## src/rtl/cve2_pkg.sv

```systemverilog
// cve2_pkg: shared types and constants for the core slice.
//   sleep_state_e : sleep controller FSM state encoding (2 bits).
//   SleepStatsW   : width of the sleep cycle statistics counter.
package cve2_pkg;

    typedef enum logic [1:0] {
        SleepRun      = 2'd0,
        SleepIdleWait = 2'd1,
        SleepSleep    = 2'd2,
        SleepWake     = 2'd3
    } sleep_state_e;

    localparam int unsigned SleepStatsW = 32;

endpackage

```

## src/rtl/prim_clock_gating.sv

```systemverilog
// prim_clock_gating: latch-based integrated clock gate.
//   clk_i     : free-running clock
//   en_i      : functional enable
//   test_en_i : DFT override, forces the gate open
//   clk_o     : gated clock
module prim_clock_gating (
    input  logic clk_i,
    input  logic en_i,
    input  logic test_en_i,
    output logic clk_o
);

    logic en_latch;

    // Transparent while clk_i is low so the enable cannot glitch clk_o.
    always_latch begin
        if (!clk_i) begin
            en_latch = en_i | test_en_i;
        end
    end

    assign clk_o = en_latch & clk_i;

endmodule

```

## src/rtl/cve2_sleep_ctrl.sv

```systemverilog
// cve2_sleep_ctrl: core sleep/wake controller with idle hysteresis,
// maskable and unmaskable wake sources, a minimum post-wake clock window
// and wake cause capture. Owns the core clock gate.
//   clk_i, rst_i   : free-running clock, synchronous active-high reset
//   test_en_i      : DFT clock gate override
//   busy_i         : core busy indication
//   wake_src_i     : raw wake requests, qualified by wake_mask_i
//   debug_req_i    : unmaskable debug wake
//   irq_nm_i       : unmaskable NMI wake
//   clk_o          : gated core clock
//   clock_en_o     : gate enable, core_sleep_o is its inverse
//   wake_cause_o   : {nmi, debug, masked srcs} captured on each wake
//   sleep_entry_o  : one-cycle pulse in the first SLEEP cycle
// Optional (CVE2_SLEEP_STATS_EN): sleep_cycles_o, sleep_count_o saturating
// statistics counters.
module cve2_sleep_ctrl
    import cve2_pkg::*;
#(
    parameter int unsigned NumWakeSrc = 18,
    parameter int unsigned IdleDelay  = 4,
    parameter int unsigned WakeHold   = 2
) (
    input  logic                  clk_i,
    input  logic                  rst_i,
    input  logic                  test_en_i,
    input  logic                  busy_i,
    input  logic [NumWakeSrc-1:0] wake_src_i,
    input  logic [NumWakeSrc-1:0] wake_mask_i,
    input  logic                  debug_req_i,
    input  logic                  irq_nm_i,
    output logic                  clk_o,
    output logic                  clock_en_o,
    output logic                  core_sleep_o,
    output logic [NumWakeSrc+1:0] wake_cause_o,
    output logic                  sleep_entry_o
`ifdef CVE2_SLEEP_STATS_EN
    ,
    output logic [SleepStatsW-1:0] sleep_cycles_o,
    output logic [15:0]            sleep_count_o
`endif
);

    localparam int unsigned IdleCntW = (IdleDelay > 0) ? $clog2(IdleDelay + 1) : 1;
    localparam int unsigned HoldCntW = (WakeHold > 1) ? $clog2(WakeHold) : 1;

    sleep_state_e          state_q, state_d;
    logic [IdleCntW-1:0]   idle_cnt_q, idle_cnt_d;
    logic [HoldCntW-1:0]   hold_cnt_q, hold_cnt_d;
    logic [NumWakeSrc+1:0] cause_q, cause_d;
    logic                  sleep_entry_q, sleep_entry_d;
    logic [NumWakeSrc-1:0] wake_masked;
    logic                  wake_any;

    assign wake_masked = wake_src_i & wake_mask_i;
    assign wake_any    = (|wake_masked) | debug_req_i | irq_nm_i;

    always_comb begin
        state_d    = state_q;
        idle_cnt_d = idle_cnt_q;
        hold_cnt_d = hold_cnt_q;
        cause_d    = cause_q;
        unique case (state_q)
            SleepRun: begin
                if (!(busy_i || wake_any)) begin
                    if (IdleDelay == 0) begin
                        state_d = SleepSleep;
                    end else begin
                        state_d    = SleepIdleWait;
                        idle_cnt_d = IdleCntW'(IdleDelay - 1);
                    end
                end
            end
            SleepIdleWait: begin
                // Renewed activity wins over counter expiry.
                if (busy_i || wake_any) begin
                    state_d = SleepRun;
                end else if (idle_cnt_q == '0) begin
                    state_d = SleepSleep;
                end else begin
                    idle_cnt_d = idle_cnt_q - IdleCntW'(1);
                end
            end
            SleepSleep: begin
                if (wake_any) begin
                    state_d    = SleepWake;
                    cause_d    = {irq_nm_i, debug_req_i, wake_masked};
                    hold_cnt_d = HoldCntW'(WakeHold - 1);
                end
            end
            SleepWake: begin
                if (hold_cnt_q == '0) begin
                    state_d = SleepRun;
                end else begin
                    hold_cnt_d = hold_cnt_q - HoldCntW'(1);
                end
            end
            default: state_d = SleepRun;
        endcase
    end

    assign sleep_entry_d = (state_d == SleepSleep) && (state_q != SleepSleep);

    always_ff @(posedge clk_i) begin
        if (rst_i) begin
            state_q       <= SleepRun;
            idle_cnt_q    <= '0;
            hold_cnt_q    <= '0;
            cause_q       <= '0;
            sleep_entry_q <= 1'b0;
        end else begin
            state_q       <= state_d;
            idle_cnt_q    <= idle_cnt_d;
            hold_cnt_q    <= hold_cnt_d;
            cause_q       <= cause_d;
            sleep_entry_q <= sleep_entry_d;
        end
    end

    // Combinational wake term opens the gate in the same cycle a source fires.
    assign clock_en_o    = (state_q != SleepSleep) | wake_any;
    assign core_sleep_o  = ~clock_en_o;
    assign wake_cause_o  = cause_q;
    assign sleep_entry_o = sleep_entry_q;

`ifdef CVE2_SLEEP_STATS_EN
    logic [SleepStatsW-1:0] sleep_cycles_q;
    logic [15:0]            sleep_count_q;

    always_ff @(posedge clk_i) begin
        if (rst_i) begin
            sleep_cycles_q <= '0;
            sleep_count_q  <= '0;
        end else begin
            if ((state_q == SleepSleep) && (sleep_cycles_q != '1)) begin
                sleep_cycles_q <= sleep_cycles_q + SleepStatsW'(1);
            end
            if (sleep_entry_q && (sleep_count_q != '1)) begin
                sleep_count_q <= sleep_count_q + 16'd1;
            end
        end
    end

    assign sleep_cycles_o = sleep_cycles_q;
    assign sleep_count_o  = sleep_count_q;
`endif

    prim_clock_gating u_clk_gate (
        .clk_i     (clk_i),
        .en_i      (clock_en_o),
        .test_en_i (test_en_i),
        .clk_o     (clk_o)
    );

endmodule
```

## config.mk

```make
export PLATFORM = ihp-sg13g2
export DESIGN_NAME = cve2_sleep_ctrl
export DESIGN_NICKNAME = d
export VERILOG_FILES = /design/src/rtl/cve2_pkg.sv /design/src/rtl/prim_clock_gating.sv /design/src/rtl/cve2_sleep_ctrl.sv
export SDC_FILE = /design/constraint.sdc
export NUM_CORES = 1
export LEC_CHECK = 0
export ABC_AREA = 0
export ABC_CLOCK_PERIOD_IN_PS = 1350
export BUFFER_PORTS_ARGS = -buffer_cell sg13g2_buf_4
export CORE_MARGIN = 20
export CORE_UTILIZATION = 24
export CTS_BUF_LIST = sg13g2_buf_8
export DETAILED_ROUTE_END_ITERATION = 8
export PLACE_DENSITY = 0.41
export SETUP_SLACK_MARGIN = 0.5
export SYNTH_ARGS = -nofsm -noshare
export SYNTH_HDL_FRONTEND = slang
export SYNTH_HIERARCHICAL = 1
export SYNTH_SLANG_ARGS = --single-unit
```

## constraint.sdc

```tcl
create_clock -name clk_i -period 1.35 [get_ports clk_i]
set_clock_uncertainty 0.1 [all_clocks]
set_input_delay 0.0675 -clock clk_i [delete_from_list [all_inputs] [get_ports clk_i]]
set_output_delay 0.0675 -clock clk_i [all_outputs]
set_load 0.02 [all_outputs]
```

==> run metrics, run 1 <==
top post-synthesis cells by area dfrbpq_1 (49%), mux2_1 (11%), nor2b_1 (7.7%), nand2_1 (5.6%), nor2_1 (5.6%); Synth area leader dfrbpq_1; CP Launch Type latch; Final Hold Viols 1; clock tree from TritonCTS built; post-place setup slack -0.0633 ns; status complete, but fails checks; Residual DRC 0; Detailed Route Iter0 Violations 29; drt total wl 6.60 mm; gpl congestion 0.561; setup TNS -0.112 ns; largest net degree at the start of global routing 9; Rel. slew slack 92.3%; Worst-Skew Late Latency 0.21 ns; Fin Hold WS -0.0533 ns; Pleak 434 nW; Crit path arrival time 1.29 ns; Initial Util 25.1%; Synth top cells by count dfrbpq_1 (27), nor2b_1 (23), nand2_1 (21), nor2_1 (21), mux2_1 (17); Layout fillers 709; crit path kind latch -> out; Final ANT Viol Nets 0; gr usage total 4.32%; Area Growth Syn to Fin 58.2%; post-synthesis cell area 0.00272 sq mm; vias post-DR 1329; Synth top area share 48.6%; Final Non-Filler Cells 272; Die X 146 microns; Hold WC Path Type in -> latch; CP Capture Type output port; Final #Nets 315; top-count cell post-synth dfrbpq_1; Synth cell types 26; average size of a mapped cell 16.9 sq um; prevailing post-synth register cell dfrbpq_1; Post-DP HPWL 5.49 mm; Routed wire per std cell 24.3 microns; # IOs 66; row count 27; Max-Cap Viols 0; Core ar. 0.0108 sq mm; Placed Cells 262; synthesized instance count 161; Pins Over Slew Limit 0; pwr dens 468 mW/mm^2; Die Span Y 146 microns; first drt pass iteration count 4; #FFs+latches synth 28; Synth Warn # 4; Setup WS post-layout -0.112 ns; Worst EP required 1.18 ns; fin util 39.8%; Die ar. 0.0215 sq mm; Tapcells 0; final setup fails 2; violated checks hold timing, setup timing; Peak VDD IR 8020 uV; RSZ-0062 raised after global routing yes; Port Buf Inserts 65; maximum fanout along the worst path 1; Antenna diodes 0; vias per inst 4.89; first-pass GRT wire length 9.96 mm; initial antenna violation count 0; Clk pin slew, worst setup/hold paths 0.03 ns; worst-margin pin slew 0.193 ns; grt total ovfl 0; max-fanout violation count 0; vias in the first global route 1489; share of cells above drive strength 1 35.3%
==> path summary, 6_finish.rpt <==
kind / start / end / slack, ns / cells past startpoint
max: u_clk_gate/en_latch / clk_o / -0.11 / 2
min: test_en_i / u_clk_gate/en_latch / -0.05 / 2
max reg2reg: state_q[1] / u_clk_gate/en_latch / 0.01 / 3
min reg2reg: idle_cnt_q[2] / idle_cnt_q[2] / 0.18 / 2
==> logic make-up after synthesis <==
logic type | after synthesis | synth area share, %
AND/OR/NAND/NOR | 88 | 28.0
flip-flops | 27 | 48.6
multiplexers | 17 | 11.3
latches | 1 | 1.07
other | 2 | 0.533
AO/OA/AOI/OAI | 17 | 6.93
buffers and inverters | 9 | 3.53
==> per-layer routing <==
layer	global-route usage [%]	up-vias	wire, microns
Metal4	0	0	0
Metal1	-	764	-
Metal3	7.98	0	3300
Metal5	0	-	0
Metal2	9.44	565	3300
==> report_power, final <==
group / internal [mW] / switching, mW
clock network: 0.508 / 0.271
registers: 1.10 / 0.0000530
logic: 0.0816 / 0.0522
==> critical path, stage by stage, from the launching register on <==
cell and delay (ns):
dllrq_1 0.22, and2_2 0.10, buf_8 0.08
==> flip-flops by register name, indices dropped and copies added, names as in the netlist <==
name / count
sleep_entry_o: 1
idle_cnt_q: 3
hold_cnt_q: 1
wake_cause_o: 20
state_q: 2
u_clk_gate/en_latch: 1
==> layout by cell type, fill, tap and decap left out, types with 2 or more instances in the layout <==
| master | n |
|---|---|
| or2_1 | 2 |
| buf_1 | 10 |
| a21o_1 | 3 |
| buf_4 | 61 |
| dfrbpq_1 | 27 |
| nor3_1 | 3 |
| buf_8 | 15 |
| nor2_1 | 18 |
| inv_1 | 2 |
| and4_1 | 5 |
| buf_16 | 2 |
| nor2_2 | 3 |
| a21oi_2 | 3 |
| nor2b_1 | 23 |
| a21oi_1 | 3 |
| buf_2 | 3 |
| mux2_1 | 17 |
| nand2_2 | 2 |
| and2_2 | 3 |
| nand2_1 | 19 |
| a22oi_1 | 5 |
| nand2b_1 | 3 |
| tiehi | 28 |
| nand3_1 | 2 |
==> metrics by stage <==
step                      total power, mW  instance area, sq um  hold WS (ns)
final                                2.02                  4310       -0.0533
after global routing                 2.09                  4310       -0.0665
after CTS                            2.03                  4250       -0.0636
after detailed placement             1.31                  3910         0.142
after global placement               1.31                  3910         0.142
after floorplan                      1.19                  2920        0.0781
==> layout make-up <==
type / instances / area [sq um] / area share [%]
Clock buffer: 9 / 212 / 4.93
Inverter: 2 / 12.7 / 0.295
Clock inverter: 1 / 5.44 / 0.126
Multi-Input combinational cell: 122 / 1300 / 30.3
Timing Repair Buffer: 82 / 1220 / 28.3
Tie cell: 28 / 203 / 4.72
Sequential cell: 28 / 1350 / 31.4
==> what timing repair did <==
action	in CTS	in global routing
setup buffers	1	0
resized for setup	22	5
setup endpoints to repair	32	32
pin swaps	3	4
hold endpoints to repair	1	1
(Power assumes the default switching activity.)
==> run 2, diff against run 1 <==
--- a/config.mk
+++ b/config.mk
@@ -8,6 +8,7 @@
 export ABC_AREA = 0
 export ABC_CLOCK_PERIOD_IN_PS = 1350
 export BUFFER_PORTS_ARGS = -buffer_cell sg13g2_buf_4
+export CORE_ASPECT_RATIO = 1.4
 export CORE_MARGIN = 20
 export CORE_UTILIZATION = 24
 export CTS_BUF_LIST = sg13g2_buf_8
==> run 2 against run 1 <==
Effect of this change: the flow still finishes with violations (hold timing, setup timing); utilization increased by 0.41 points; cell count is 2.2% higher; clock-buffer cell count is the same; sequential share of layout area decreased by 0.40 points; flip-flop and latch count unchanged; global-route usage is 0.16 points higher; critical path depth unchanged; sequential power about the same; cell area is 1.3% higher; die area increased by 0.56%; first-iteration DRC count up 120%; clock power shrank 2%; largest cell class unchanged; largest power group unchanged.
==> run metrics, run 2 (synthesized netlist as in run 1, its figures left out) <==
worst path cell trace and2_2 > buf_8; Setup WS post-layout -0.103 ns (+0.00906 ns); Pleak 437 nW (+0.59%); Antenna diodes 0 (unchanged); Fin Hold WS -0.0458 ns (+0.00748 ns); grt total ovfl 0 (unchanged); Final Hold Viols 1 (unchanged); R2R cell count 4 (+1); Peak VDD IR 3420 uV (-57%); Rel. slew slack 93.1% (+0.83 points); Die X 130 microns (-11%); Area Growth Syn to Fin 60.3%; Placed Cells 262 (unchanged); Worst path max stage delay 0.22 ns (about the same); Max-Cap Viols 0 (unchanged); WHS Path Cells 2 (unchanged); commonest non-fill, non-tap cells in the layout buf_4 (59), tiehi (28), dfrbpq_1 (27), nor2b_1 (23), nor2_1 (20); row count 32 (+19%); Hold WC Path Type in -> latch; share of cells above drive strength 1 33.5% (-1.8 points); Worst EP required 1.18 ns (about the same); crit path kind latch -> out; max reg flops 20 (unchanged); Port Buf Inserts 65 (unchanged); max-fanout violation count 0 (unchanged); drt total wl 6.73 mm (+2.0%); post-place setup slack -0.0550 ns (+0.00831 ns); vias in the first global route 1529 (+2.7%); FF-to-FF End u_clk_gate/en_latch; # IOs 66 (unchanged); dpl cell area 0.00393 sq mm (+0.37%); Clk pin slew, worst setup/hold paths 0.03 ns (about the same); vias per inst 4.88 (about the same); Final Non-Filler Cells 278 (+2.2%); Routed wire per std cell 24.2 microns (-0.16%); CP top delay family latches; setup TNS -0.103 ns (+0.00906 ns); Residual DRC 0 (unchanged); first drt pass iteration count 4 (unchanged); Post-DP HPWL 5.61 mm (+2.3%); initial antenna violation count 0 (unchanged); critical path depth 2 (unchanged); Final ANT Viol Nets 0 (unchanged); maximum fanout along the worst path 1 (unchanged); fin area 0.00436 sq mm (+1.3%); CP Launch Type latch; violated checks hold timing, setup timing; pwr dens 460 mW/mm^2 (-1.8%); RSZ-0062 raised after global routing yes; largest net degree at the start of global routing 9 (unchanged); status complete, but fails checks; vias post-DR 1358 (+2.2%); Detailed Route Iter0 Violations 65 (+120%); worst hold start test_en_i; clock tree from TritonCTS built; final setup fails 2 (unchanged); worst-margin pin slew 0.172 ns (-0.0208 ns); R2R Path Start state_q[0]; r2r setup slk 0 ns (about the same); Hold Path End u_clk_gate/en_latch; Pins Over Slew Limit 0 (unchanged); Crit path buffers/inverters 1 (unchanged); Core ar. 0.0109 sq mm (+0.29%); Die Span Y 166 microns (+13%); Final #Nets 321 (+1.9%); first-pass GRT wire length 10.4 mm (+4.0%); gr usage total 4.48% (+0.16 points); Tapcells 0 (unchanged); Initial Util 25.1% (-0.071 points); Worst-Skew Late Latency 0.20 ns (about the same); Die ar. 0.0216 sq mm (+0.56%); Max stage delay cell, worst path dllrq_1; most common cell after layout, fill and taps aside buf_4; Crit path arrival time 1.29 ns (about the same); CP Capture Type output port; gpl congestion 0.521 (-7.0%)
==> run 2: per-layer routing <==
metal / GRT usage, % / up-vias / wire length, microns
Metal5: 0 / - / 0
Metal3: 6.67 / 4 / 2760
Metal4: 0 / 0 / 27
Metal1: - / 777 / -
Metal2: 12.0 / 577 / 3940
==> run 2: per-stage QoR <==
stage          power (mW)  hold slack (ns)  utilization [%]
6_report             2.01          -0.0458             40.2
2_1_floorplan        1.19           0.0781                -
3_3_place_gp         1.31            0.142             36.2
4_1_cts              2.02          -0.0546             39.9
3_5_place_dp         1.31            0.142             36.2
5_1_grt              2.08          -0.0561             40.2
==> run 2: layout make-up <==
class	instances	area, sq um
Clock inverter	1	5.44
Clock buffer	9	212
Tie cell	28	203
Multi-Input combinational cell	122	1300
Sequential cell	28	1350
Inverter	2	12.7
Fill cell	700	6500
Timing Repair Buffer	88	1280
==> run 2: how the worst max path moves through the flow <==
stage / start / to / slack, ns
2_1_floorplan: wake_mask_i[4] / u_clk_gate/en_latch / 0
3_3_place_gp: u_clk_gate/en_latch / clk_o / -0.05
3_5_place_dp: u_clk_gate/en_latch / clk_o / -0.05
4_1_cts: u_clk_gate/en_latch / clk_o / -0.12
5_1_grt: u_clk_gate/en_latch / clk_o / -0.13
6_report: u_clk_gate/en_latch / clk_o / -0.10
==> run 2: repair_timing <==
| action | CTS | global route |
|---|---|---|
| pin swaps | 1 | 0 |
| cloned | 0 | 0 |
| hold endpoints to repair | 1 | 1 |
| setup buffers | 5 | 2 |
| endpoints found under the setup margin | 32 | 32 |
| gates resized for setup | 21 | 3 |
==> run 2: worst reg2reg max path: stages, from the launching register on <==
cell and delay (ns):
dfrbpq_1 0.19, inv_2 0.06, nand2_2 0.10, or2_1 0.14, or2_1 0.11
==> run 2: report_power, final <==
part           switching, mW  internal [mW]  total [mW]
Sequential         0.0000434           1.10        1.10
Clock                  0.256          0.508       0.764
Combinational         0.0527         0.0857       0.138
Total                  0.309           1.70        2.01
==> run 3, diff against run 2 <==
--- a/config.mk
+++ b/config.mk
@@ -8,13 +8,17 @@
 export ABC_AREA = 0
 export ABC_CLOCK_PERIOD_IN_PS = 1350
 export BUFFER_PORTS_ARGS = -buffer_cell sg13g2_buf_4
+export CELL_PAD_IN_SITES_DETAIL_PLACEMENT = 1
+export CELL_PAD_IN_SITES_GLOBAL_PLACEMENT = 2
 export CORE_ASPECT_RATIO = 1.4
 export CORE_MARGIN = 20
 export CORE_UTILIZATION = 24
 export CTS_BUF_LIST = sg13g2_buf_8
 export DETAILED_ROUTE_END_ITERATION = 8
-export PLACE_DENSITY = 0.41
+export GPL_TIMING_DRIVEN = 0
+export PLACE_DENSITY = 0.62
 export SETUP_SLACK_MARGIN = 0.5
+export SKIP_LAST_GASP = 1
 export SYNTH_ARGS = -nofsm -noshare
 export SYNTH_HDL_FRONTEND = slang
 export SYNTH_HIERARCHICAL = 1
==> run 3 against run 2 <==
Effect of this change: the run still ends with hold timing, setup timing unresolved; flip-flop and latch count unchanged; hold slack got worse by 0.0013 ns; critical endpoint unchanged; routed wire length increased by 12%.
==> run metrics, run 3 (synthesized netlist as in run 1, its figures left out) <==
status complete, but fails checks; violated checks hold timing, setup timing; Max stage delay cell, worst path dllrq_1; Die X 130 microns (unchanged); Worst EP required 1.18 ns (about the same); crit path kind latch -> out; drt total wl 7.56 mm (+12%); Crit path buffers/inverters 1 (unchanged); Pleak 413 nW (-5.4%); Final ANT Viol Nets 0 (unchanged); Rel. slew slack 92.1% (-1.1 points); Port Buf Inserts 64 (-1.5%); vias in the first global route 1577 (+3.1%); Die Span Y 166 microns (unchanged); Hold WC Path Type in -> latch; WHS Path Cells 2 (unchanged); first drt pass iteration count 4 (unchanged); vias per inst 4.75 (-2.7%); gr usage total 5.07% (+0.59 points); Worst-Skew Late Latency 0.20 ns (about the same); final setup fails 2 (unchanged); Die ar. 0.0216 sq mm (unchanged); maximum fanout along the worst path 1 (unchanged); r2r setup slk 0.03 ns (+0.03 ns); worst-margin pin slew 0.199 ns (+0.0269 ns); R2R cell count 4 (unchanged); commonest non-fill, non-tap cells in the layout buf_4 (61), tiehi (28), dfrbpq_1 (26), nor2b_1 (23); most common cell after layout, fill and taps aside buf_4; Setup WS post-layout -0.151 ns (-0.0478 ns); max-fanout violation count 0 (unchanged); grt total ovfl 0 (unchanged); Core ar. 0.0109 sq mm (unchanged); Max-Cap Viols 0 (unchanged); # IOs 66 (unchanged); gpl congestion 0.533 (+2.2%); Final Hold Viols 1 (unchanged); Fin Hold WS -0.0471 ns (-0.00130 ns); largest net degree at the start of global routing 9 (unchanged); Antenna diodes 0 (unchanged); CP top delay family latches; Hold Path End u_clk_gate/en_latch; Crit path arrival time 1.33 ns (+0.04 ns); Pins Over Slew Limit 0 (unchanged); vias post-DR 1340 (-1.3%); Routed wire per std cell 26.8 microns (+11%); Initial Util 25.1% (unchanged); worst hold start test_en_i; Residual DRC 0 (unchanged); Crit. Startpoint u_clk_gate/en_latch; RSZ-0062 raised after global routing yes; Tapcells 0 (unchanged); share of cells above drive strength 1 32.3% (-1.2 points); fin util 40.9% (+0.74 points); row count 32 (unchanged); worst path cell trace dllrq_1 > and2_2 > buf_8; pwr dens 455 mW/mm^2 (-1.0%); first-pass GRT wire length 11.7 mm (+13%); Post-DP HPWL 6.22 mm (+11%); Peak VDD IR 4460 uV (+30%); Area Growth Syn to Fin 63.2%; critical path depth 3 (+1); Clk pin slew, worst setup/hold paths 0.03 ns (about the same); Detailed Route Iter0 Violations 39 (-40%); R2R Path Start state_q[0]; clock tree from TritonCTS built; Worst path max stage delay 0.18 ns (-0.04 ns); CP Launch Type latch; max reg flops 20 (unchanged); FF-to-FF End u_clk_gate/en_latch; Final #Nets 325 (+1.2%); CP Capture Type output port; initial antenna violation count 0 (unchanged)
run 3: worst register-to-register path, stage by stage, from the launching register on:
cell,delay (ns)
dfrbpq_1,0.19
inv_1,0.09
nand2_2,0.07
or2_1,0.12
or2_1,0.10
run 3: metrics by stage:
stage | TNS (ns) | power, mW | cells | area (sq um) | setup slack [ns]
4_1_cts | -0.164 | 2.04 | 281 | 4410 | -0.164
3_5_place_dp | -7.33 | 1.31 | 258 | 3900 | -0.554
3_3_place_gp | -1.33 | 1.31 | 251 | 3850 | -0.186
6_report | -0.151 | 2.02 | 282 | 4440 | -0.151
5_1_grt | -0.731 | 2.09 | 282 | 4440 | -0.253
2_1_floorplan | 0 | 1.19 | 187 | 2920 | 0
run 3: worst max path at each step:
stage                     slack (ns)                   to
final                          -0.15                clk_o
after CTS                      -0.16                clk_o
after global routing           -0.25                clk_o
after global placement         -0.19                clk_o
after floorplan                    0  u_clk_gate/en_latch
after detailed placement       -0.55     wake_cause_o[14]
run 3: final cells by class:
class | count | area, sq um
timing repair buffer | 85 | 1270
tie | 28 | 203
buffer | 7 | 107
clock inverter | 1 | 5.44
fill | 776 | 6420
multi-input combinational | 122 | 1280
inverter | 2 | 10.9
sequential | 28 | 1350
clock buffer | 9 | 212
run 3: repair_timing:
| item | CTS | global route |
|---|---|---|
| cloned | 0 | 0 |
| resized for setup | 22 | 4 |
| setup buffers | 14 | 1 |
| hold endpoints to repair | 1 | 1 |
| pin swaps | 8 | 3 |
| setup endpoints to repair | 32 | 32 |
run 3: power by group:
part / switching [mW] / internal, mW / total, mW
clock: 0.268 / 0.507 / 0.776
sequential: 0.0000342 / 1.10 / 1.10
combinational: 0.0568 / 0.0857 / 0.143
total: 0.325 / 1.70 / 2.02
run 3: routing by layer:
layer	vias to the layer above	global-route usage [%]	wire length [microns]
Metal1	791	-	-
Metal2	539	14.1	4560
Metal3	8	7.10	2980
Metal4	2	0	16
Metal5	-	0	3
